--- src/rtl/alu_op_sequencer.sv ---
// Multi-cycle sequencer: reads two operands, drives the ALU, writes back the result.
// Keeps sticky overflow/zero status and a count of completed legal operations.
//
// state | meaning
// IDLE  | ready for an instruction; latches op/rd/rs/rt on accept
// READ  | register-file addresses driven, operands captured at the edge
// EXEC  | ALU driven from captured operands, result/flags captured at the edge
// WB    | one-cycle done pulse; write-back and status update for legal ops
module alu_op_sequencer #(
    parameter int DATA_W = 16,
    parameter int ADDR_W = 3
) (
    input  logic              clk,
    input  logic              rst_n,
    input  logic              instr_valid,
    output logic              instr_ready,
    input  logic [3:0]        instr_op,
    input  logic [ADDR_W-1:0] instr_rd,
    input  logic [ADDR_W-1:0] instr_rs,
    input  logic [ADDR_W-1:0] instr_rt,
    output logic [ADDR_W-1:0] rf_raddr1,
    output logic [ADDR_W-1:0] rf_raddr2,
    input  logic [DATA_W-1:0] rf_rdata1,
    input  logic [DATA_W-1:0] rf_rdata2,
    output logic              rf_we,
    output logic [ADDR_W-1:0] rf_waddr,
    output logic [DATA_W-1:0] rf_wdata,
    output logic [DATA_W-1:0] alu_a,
    output logic [DATA_W-1:0] alu_b,
    output logic [3:0]        alu_ctrl,
    input  logic [DATA_W-1:0] alu_s,
    input  logic              alu_overflow,
    input  logic              alu_zero,
    output logic              done,
    output logic              err,
    output logic              sticky_ovf,
    output logic              sticky_zero,
    output logic [15:0]       op_count
);

    typedef enum logic [1:0] {S_IDLE, S_READ, S_EXEC, S_WB} state_t;

    state_t              r_state;
    logic [3:0]          r_op;
    logic [ADDR_W-1:0]   r_rd;
    logic                r_illegal;
    logic [ADDR_W-1:0]   r_raddr1;
    logic [ADDR_W-1:0]   r_raddr2;
    logic [DATA_W-1:0]   r_alu_a;
    logic [DATA_W-1:0]   r_alu_b;
    logic [3:0]          r_alu_ctrl;
    logic                r_ovf;
    logic                r_zero;
    logic                r_we;
    logic [ADDR_W-1:0]   r_waddr;
    logic [DATA_W-1:0]   r_wdata;
    logic                r_done;
    logic                r_err;
    logic                r_sticky_ovf;
    logic                r_sticky_zero;
    logic [15:0]         r_count;
    logic                w_legal;

    always_comb begin
        w_legal = 1'b0;
        case (instr_op)
            4'b0000, 4'b0001, 4'b0010, 4'b0011,
            4'b0100, 4'b0101, 4'b0110,
            4'b1000, 4'b1010, 4'b1100, 4'b1110,
            4'b1001: w_legal = 1'b1;
            default: w_legal = 1'b0;
        endcase
    end

    // Ready is held low while reset is asserted so every output reads 0 in reset.
    assign instr_ready = (r_state == S_IDLE) && rst_n;

    always_ff @(posedge clk or negedge rst_n) begin
        if (!rst_n) begin
            r_state       <= S_IDLE;
            r_op          <= '0;
            r_rd          <= '0;
            r_illegal     <= 1'b0;
            r_raddr1      <= '0;
            r_raddr2      <= '0;
            r_alu_a       <= '0;
            r_alu_b       <= '0;
            r_alu_ctrl    <= '0;
            r_ovf         <= 1'b0;
            r_zero        <= 1'b0;
            r_we          <= 1'b0;
            r_waddr       <= '0;
            r_wdata       <= '0;
            r_done        <= 1'b0;
            r_err         <= 1'b0;
            r_sticky_ovf  <= 1'b0;
            r_sticky_zero <= 1'b0;
            r_count       <= '0;
        end else begin
            case (r_state)
                S_IDLE: begin
                    if (instr_valid && instr_ready) begin
                        r_op     <= instr_op;
                        r_rd     <= instr_rd;
                        r_raddr1 <= instr_rs;
                        r_raddr2 <= instr_rt;
                        if (w_legal) begin
                            r_illegal <= 1'b0;
                            r_state   <= S_READ;
                        end else begin
                            r_illegal <= 1'b1;
                            r_done    <= 1'b1;
                            r_err     <= 1'b1;
                            r_state   <= S_WB;
                        end
                    end
                end
                S_READ: begin
                    r_alu_a    <= rf_rdata1;
                    r_alu_b    <= rf_rdata2;
                    r_alu_ctrl <= r_op;
                    r_state    <= S_EXEC;
                end
                S_EXEC: begin
                    r_ovf   <= alu_overflow;
                    r_zero  <= alu_zero;
                    r_wdata <= alu_s;
                    r_waddr <= r_rd;
                    r_we    <= 1'b1;
                    r_done  <= 1'b1;
                    r_state <= S_WB;
                end
                S_WB: begin
                    r_we   <= 1'b0;
                    r_done <= 1'b0;
                    r_err  <= 1'b0;
                    if (!r_illegal) begin
                        r_count       <= r_count + 16'd1;
                        r_sticky_zero <= r_zero;
                        r_sticky_ovf  <= r_sticky_ovf | r_ovf;
                    end
                    r_state <= S_IDLE;
                end
                default: r_state <= S_IDLE;
            endcase
        end
    end

    assign rf_raddr1   = r_raddr1;
    assign rf_raddr2   = r_raddr2;
    assign rf_we       = r_we;
    assign rf_waddr    = r_waddr;
    assign rf_wdata    = r_wdata;
    assign alu_a       = r_alu_a;
    assign alu_b       = r_alu_b;
    assign alu_ctrl    = r_alu_ctrl;
    assign done        = r_done;
    assign err         = r_err;
    assign sticky_ovf  = r_sticky_ovf;
    assign sticky_zero = r_sticky_zero;
    assign op_count    = r_count;

endmodule

--- config.mk ---
export PLATFORM = asap7
export DESIGN_NAME = alu_op_sequencer
export DESIGN_NICKNAME = d
export VERILOG_FILES = /design/src/rtl/alu_op_sequencer.sv
export SDC_FILE = /design/constraint.sdc
export NUM_CORES = 1
export LEC_CHECK = 0
export ABC_AREA = 1
export BUFFER_PORTS_ARGS = -buffer_cell BUFx2_ASAP7_75t_R
export CAP_MARGIN = 15
export CORE_ASPECT_RATIO = 0.9
export CORE_MARGIN = 1
export CORE_UTILIZATION = 46
export CORNER = BC
export CTS_CLUSTER_DIAMETER = 15
export DETAILED_ROUTE_END_ITERATION = 6
export PLACE_DENSITY_LB_ADDON = 0.15
export RECOVER_POWER = 50
export SLEW_MARGIN = 10
export SYNTH_ARGS = -nofsm -noshare
export SYNTH_HDL_FRONTEND = slang
export SYNTH_SLANG_ARGS = --single-unit
--- constraint.sdc ---
# times in ps, capacitances in fF
create_clock -name clk -period 290 [get_ports clk]
set_input_delay 58 -clock clk [delete_from_list [all_inputs] [get_ports clk]]
set_output_delay 58 -clock clk [all_outputs]
set_load 1 [all_outputs]
==> results_dict.tcl, run 1 <==
set metrics [dict create \
    hp-class "in2reg" \
    period_needed_ps 242 \
    fin_cells 755 \
    cts_tree "built" \
    io_pins 149 \
    synth_top_area_share_pct 55.1 \
    detailed_place_hpwl_um 948 \
    path_depth 2 \
    cts_resized 0 \
    r2r_start "r_state[0]" \
    hold_buffers 0 \
    clock_sinks 94 \
    async_flop_share_pct 100 \
    synth_top_area_cell "DFFASRHQNx1" \
    totalWireLength_um 1250 \
    wl_m3_um 536 \
    synth_cell_types 25 \
    regArea_um2 35.6 \
    rows 41 \
    syn_area_um2 64.6 \
    critPathKind "reg2out" \
    crit_required_ps 232 \
    syn_to_final_growth_pct 27.0 \
    leakage_nw 35.0 \
    die_height_um 13.2 \
    crit_path_start_kind "flip-flop" \
    die_area_um2 192 \
    layout_setup_ws_ps 47.7 \
    yosysMostFrequentCell "DFFASRHQNx1" \
    firstDrtPassIters 4 \
    r2r_setup_slack_ps 63 \
    gp_congestion 0.576 \
    ant_nets 0 \
    crit_path_start "r_state[0]" \
    setup_viol 0 \
    rsz0062_at_grt "false" \
    netlist_instances 430 \
    route.detailed.drc 0 \
    rr_worst_depth 6 \
    slowest_stage "DFFASRHQNx1" \
    postCtsSetupRepairBufs 0 \
    status "finished, final reports clean" \
    grt_max_degree 95 \
    port_buffers 148 \
    num-fill-cells 803 \
    wl_per_cell_um 1.65 \
    wl_m4_um 157 \
    diodes 0 \
    dieWidth_um 14.5 \
    fin_worst_skew_ps 2.49 \
    r2r-end "op_count[9]" \
    cap_violations 0 \
    placedInstanceArea_um2 80.6 \
    track_usage_pct 8.21 \
    critical_path.top_delay_family "flip-flops" \
    dp_slack_ps 75.7 \
    grt-ovfl-total 0 \
    drive_above_1_share_pct 30.9 \
    clock_latency_ps 48 \
    start_util_pct 47.0 \
    core_um2 137 \
    holdWs_ps 20.0 \
    slew_headroom_pct 8.89 \
    grt_pass1_wl_um 2040 \
    yosysSeqAreaShare_pct 55.1 \
    cp_max_fo 10 \
    critPathMaxStageDelay_ps 66 \
    htree_levels 3 \
    stdcell_area_um2 82.1 \
    grt_pass1_vias 4305 \
    finalPower_mw 2.16 \
    clkTransAtPathRegs_ps 20 \
    clock_path_buffers 2 \
    power.density_nw_per_um2 26400 \
    ir_worst_vdd_mv 7.49 \
    path_cells "AND3x1, BUFx2" \
    multiInputGateArea_um2 22.8 \
    synth_flop_cell "DFFASRHQNx1" \
    synth_commonest_cells "DFFASRHQNx1, INVx1, AO21x1, AND3x1, NOR2x1" \
    fmaxAchievable_mhz 4130 \
    tns_ps 0 \
    yosys-top-cells-area "DFFASRHQNx1, AO21x1, AND3x1" \
    cts_root_buffer "BUFx4" \
    synth-seq-cells 94 \
    wl_m2_um 480 \
    syn_avg_cell_area_um2 0.150 \
    via_per_inst 5.86 \
    period_share_pct 83.6 \
    crit_buf_inv 1 \
    final_nets 734 \
    drt_iter0_markers 176 \
    tightest_slew_ps 292 \
    via_count 4423 \
    ys_warn_count 1 \
    worstPathArrival_ps 184 \
    hold_viol 0 \
    critical_path.endpoint "instr_ready" \
    end_kind "output pin" \
    dp.cells 739 \
    utilization_pct 59.7 \
    slew_viol_final 0 \
    cts_buffers 9 \
]
-- report_power, final --
group,internal [mW],switching [mW],total (mW)
Clock,0.131,0.159,0.290
Combinational,0.475,0.510,0.985
Sequential,0.757,0.133,0.890
-- layer usage --
metal / track usage [%] / up-vias / share of wire, %
M1: - / 1705 / -
M2: 18.3 / 2345 / 39
M3: 14.5 / 287 / 43
M4: 4.47 / 86 / 13
M5: 3.71 / 0 / 5.7
M6: 0 / 0 / 0
M7: 0 / - / 0
-- worst min path at each step --
stage | start | to | slack [ps] | cells after the start
floorplan | sticky_ovf | sticky_ovf | 36 | 1
global placement | sticky_ovf | sticky_ovf | 37 | 1
detailed placement | sticky_ovf | sticky_ovf | 37 | 1
CTS | alu_s[7] | rf_wdata[7] | 19 | 2
global route | alu_s[7] | rf_wdata[7] | 16 | 2
finish | alu_s[12] | rf_wdata[12] | 20 | 2
-- cells in the final DEF (no fill, tap or decap), types with 6 or more instances in the layout --
cell,instances
BUFx4,9
AND3x1,43
INVx2,7
INVx1,84
DFFASRHQNx1,94
AO21x1,74
XOR2x2,9
NAND2x1,15
BUFx2,152
AOI21x1,6
NOR2x2,9
NOR2x1,40
NAND3x1,7
TIEHIx1,94
-- sequential cells by signal, summed over array words and instances (netlist names), 4 cells and up --
| name | flops |
|---|---|
| rf_wdata | 16 |
| op_count | 16 |
| r_op | 4 |
| alu_b | 16 |
| alu_a | 16 |
| alu_ctrl | 4 |
-- final cells by class --
class | count | share of cell area [%]
clock inverter | 2 | 0.213
multi-input combinational | 224 | 27.8
inverter | 91 | 4.97
tap | 82 | 2.91
sequential | 94 | 43.4
clock buffer | 14 | 1.88
tie | 94 | 5.01
timing repair buffer | 154 | 13.8
-- cells by family after synthesis --
group	count (synthesis)	share of synthesized area, %
AOI/OAI and AO/OA	88	12.5
adders and majority gates	1	0.203
other	1	0.0677
xor gates and xnor gates	9	2.23
DFF	94	55.1
and+or+nand+nor	126	20.7
buffers and inverters	111	9.16
Power figures use the tool's default switching activity.
==> run 2, diff against run 1 <==
Clock period 290 ps to 211 ps, I/O delays scaled along.
==> results_dict.tcl, run 2 (same netlist as run 1, synthesis figures left out) <==
set metrics [dict create \
    ant_nets 0 \
    htree_levels 3 \
    die_area_um2 192 \
    layout_setup_ws_ps 18.5 \
    leakage_nw 35.7 \
    cts_root_buffer "BUFx4" \
    layout_commonest_cell "BUFx2" \
    tightest_slew_ps 310 \
    cap_violations 0 \
    critPathMostFrequentCell "BUFx3" \
    grt-ovfl-total 0 \
    crit_required_ps 246 \
    clock_sinks 94 \
    start_util_pct 47.0 \
    drive_above_1_share_pct 31.8 \
    clkTransAtPathRegs_ps 20 \
    end_kind "flip-flop" \
    status "finished, final reports clean" \
    crit_path_start_kind "flip-flop" \
    critPathKind "reg2reg" \
    grt_pass1_vias 4442 \
    cp_max_fo 12 \
    rsz0062_at_grt "false" \
    wl_m4_um 142 \
    tns_ps 0 \
    clock_path_buffers 2 \
    detailed_place_hpwl_um 942 \
    critPathMaxStageDelay_ps 45 \
    power.density_nw_per_um2 36400 \
    grt_pass1_wl_um 2040 \
    fin_worst_skew_ps 2.93 \
    hp-class "in2reg" \
    rows 41 \
    cts_buffers 9 \
    wl_m3_um 556 \
    via_count 4457 \
    path_cells "BUFx3, BUFx3, NOR2x2, NAND2x2, BUFx2, NOR2x1, XOR2x2" \
    slew_headroom_pct 3.05 \
    route.detailed.drc 0 \
    final_cell_mix "BUFx2, DFFASRHQNx1, TIEHIx1" \
    ir_worst_vdd_mv 10.2 \
    via_per_inst 5.86 \
    dp_slack_ps 17.8 \
    slew_viol_final 0 \
    wl_m2_um 498 \
    crit_buf_inv 3 \
    die_height_um 13.2 \
    clock_latency_ps 48 \
    grt_max_degree 95 \
    track_usage_pct 8.18 \
    final_nets 740 \
    io_pins 149 \
    worstPathArrival_ps 228 \
    hold_viol 0 \
    critical_path.top_delay_family "buffers and inverters" \
    fmaxAchievable_mhz 5190 \
    syn_to_final_growth_pct 28.1 \
    diodes 0 \
    setup_viol 0 \
    slowest_stage "DFFASRHQNx1" \
    port_buffers 148 \
    dieWidth_um 14.5 \
    period_share_pct 91.2 \
    cts_tree "built" \
    wl_per_cell_um 1.66 \
    hold_buffers 0 \
    firstDrtPassIters 3 \
    totalWireLength_um 1260 \
    drt_iter0_markers 114 \
    period_needed_ps 193 \
    gp_congestion 0.577 \
    finalPower_mw 3.02 \
    core_um2 137 \
    top_layer_used "M5" \
]
[run 2: worst register-to-register path: cells and delay by family, from the launching register on]
family	cells	stage delay, ps
xor gates and xnor gates	1	26
buffers and inverters	3	69
and+or+nand+nor	3	40
DFF	1	45
[run 2: timing repair]
action | in CTS | in global routing
resized for setup | 1 | 0
setup endpoints to repair | 1 | 0
setup buffers | 3 | 0
[run 2: report_power, final]
group          internal [mW]  leakage (nW)  total [mW]  switching, mW
Sequential              1.04          10.6        1.21          0.170
Combinational          0.681          23.8        1.41          0.726
Clock                  0.180          1.33       0.397          0.218
Total                   1.90          35.7        3.02           1.11
[run 2: stage by stage]
stage | utilization [%] | std cells | hold WS [ps] | instance area [um^2]
final | 60.2 | 761 | 4.11 | 82.8
after global routing | 60.2 | 761 | 0.502 | 82.8
after CTS | 60.4 | 761 | 2.61 | 83.0
after detailed placement | 59.0 | 742 | 37.9 | 81.1
after global placement | 59.0 | 742 | 37.3 | 81.1
after floorplan | - | 523 | 25.3 | 68.7
[run 2: layout make-up]
class,instances,area [um^2]
fill,786,54.7
tie,94,4.11
multi-input combinational,224,22.9
sequential,94,35.6
inverter,91,4.08
clock buffer,14,1.55
clock inverter,2,0.175
timing repair buffer,160,12.0
tap,82,2.39
[run 2: final timing paths]
check                      slack (ps)  depth (start not counted)           end  startpoint
min in group asynchronous          67                          2  rf_raddr2[1]       rst_n
setup / recovery                   18                          7   op_count[1]  r_state[0]
max in group asynchronous          78                          2   op_count[5]       rst_n
hold / removal                      4                          2   rf_wdata[4]    alu_s[4]
hold reg to reg                    37                          1    sticky_ovf  sticky_ovf
setup reg to reg                   18                          7   op_count[1]  r_state[0]
[run 2: routing by layer]
metal,vias to the layer above,track usage (%)
M1,1718,-
M2,2379,18.4
M3,278,14.6
M4,82,4.16
M5,0,3.73
M6,0,0
M7,-,0
==> run 3, diff against run 2 <==
Settings changed: PLACE_DENSITY set to 0.76, PLACE_DENSITY_LB_ADDON 0.15 to unset.
==> results_dict.tcl, run 3 (same netlist as run 1, synthesis figures left out) <==
set metrics [dict create \
    crit_path_start_kind "flip-flop" \
    status "finished, final reports clean" \
    cap_violations 0 \
    fmaxAchievable_mhz 5110 \
    ir_worst_vdd_mv 11.0 \
    syn_to_final_growth_pct 29.6 \
    slew_viol_final 0 \
    setup_viol 0 \
    r2r_start "r_state[1]" \
    grt-ovfl-total 0 \
    die_area_um2 192 \
    critical_path.endpoint "rf_wdata[10]" \
    port_buffers 148 \
    crit_path_start "r_state[1]" \
    cp_max_fo 16 \
    totalWireLength_um 1280 \
    power.density_nw_per_um2 36700 \
    end_kind "flip-flop" \
    drive_above_1_share_pct 32.5 \
    start_util_pct 47.0 \
    fin_worst_skew_ps 3.52 \
    slew_headroom_pct 36.0 \
    period_needed_ps 196 \
    final_cell_mix "BUFx2, DFFASRHQNx1, TIEHIx1" \
    via_per_inst 5.90 \
    r2r_setup_slack_ps 15 \
    wl_m2_um 474 \
    holdWs_ps 3.67 \
    ant_nets 0 \
    wl_m4_um 191 \
    track_usage_pct 8.38 \
    clock_sinks 94 \
    clkTransAtPathRegs_ps 21 \
    num-fill-cells 718 \
    cts_buffers 9 \
    hold_depth 2 \
    tns_ps 0 \
    tightest_slew_ps 205 \
    cts_tree "built" \
    wl_per_cell_um 1.66 \
    rr_worst_depth 6 \
    r2r-end "rf_wdata[10]" \
    layout_commonest_cell "BUFx2" \
    clock_latency_ps 49 \
    hold_viol 0 \
    drt_iter0_markers 91 \
    die_height_um 13.2 \
    firstDrtPassIters 4 \
    period_share_pct 92.7 \
    clock_path_buffers 2 \
    wl_m3_um 565 \
    crit_required_ps 247 \
    rows 41 \
    core_um2 137 \
    cts_root_buffer "BUFx4" \
    worstPathArrival_ps 231 \
    hp-class "in2reg" \
    grt_max_degree 61 \
    htree_levels 3 \
    io_pins 149 \
    gp_congestion 0.590 \
    critPathKind "reg2reg" \
    final_nets 750 \
    rsz0062_at_grt "false" \
    grt_pass1_wl_um 2090 \
    leakage_nw 36.4 \
    via_count 4547 \
    grt_pass1_vias 4276 \
    detailed_place_hpwl_um 986 \
    dieWidth_um 14.5 \
    route.detailed.drc 0 \
    diodes 0 \
]
[run 3: how the worst min path moves through the flow]
stage / endpoint / start
finish: rf_wdata[4] / alu_s[4]
global route: rf_wdata[2] / alu_s[2]
CTS: rf_wdata[15] / alu_s[15]
detailed placement: sticky_ovf / sticky_ovf
global placement: sticky_ovf / sticky_ovf
floorplan: alu_a[0] / rst_n
[run 3: power breakdown]
group | total [mW] | internal, mW | switching (mW) | leakage [nW]
combinational | 1.39 | 0.676 | 0.718 | 24.0
clock | 0.472 | 0.243 | 0.229 | 1.80
sequential | 1.21 | 1.04 | 0.168 | 10.6
total | 3.07 | 1.96 | 1.11 | 36.4
[run 3: layout make-up]
class	instances	area, um^2	share of cell area [%]
clock buffers	14	1.92	2.30
tie cells	94	4.11	4.91
flip-flops and latches	94	35.6	42.6
multi-input cells	224	22.8	27.2
well taps	82	2.39	2.86
clock inverters	2	0.204	0.244
inverters	91	4.08	4.88
repair buffers	170	12.6	15.0
[run 3: critical path, stage by stage, from the launching register on]
cell and delay [ps]:
DFFASRHQNx1 46, BUFx3 20, BUFx3 18, NOR2x1 33, BUFx3 37, NOR2x1 10, AO21x1 13
[run 3: repair_timing]
action | 4_1_cts | 5_1_grt
endpoints found under the setup margin | 1 | 0
resized for setup | 1 | 0
hold buffers | 2 | 7
endpoints found under the hold margin | 2 | 7
setup buffers | 2 | 0
[run 3: metal layers]
metal | vias up | global-route usage (%) | share of wire, %
M1 | 1738 | - | -
M2 | 2416 | 19.2 | 37
M3 | 320 | 14.6 | 44
M4 | 73 | 5.71 | 15
M5 | 0 | 2.38 | 3.8
M6 | 0 | 0 | 0
M7 | - | 0 | 0
[run 3: per-stage QoR]
step	area (um^2)	util (%)	total power, mW	worst slack [ps]	std cells
2_1_floorplan	68.7	-	2.25	35.8	523
3_3_place_gp	81.1	59.0	2.61	21.6	744
3_5_place_dp	81.1	59.0	2.63	18.8	744
4_1_cts	83.5	60.7	3.11	17.5	764
5_1_grt	83.7	60.9	3.20	6.10	771
6_report	83.7	60.9	3.07	15.5	771
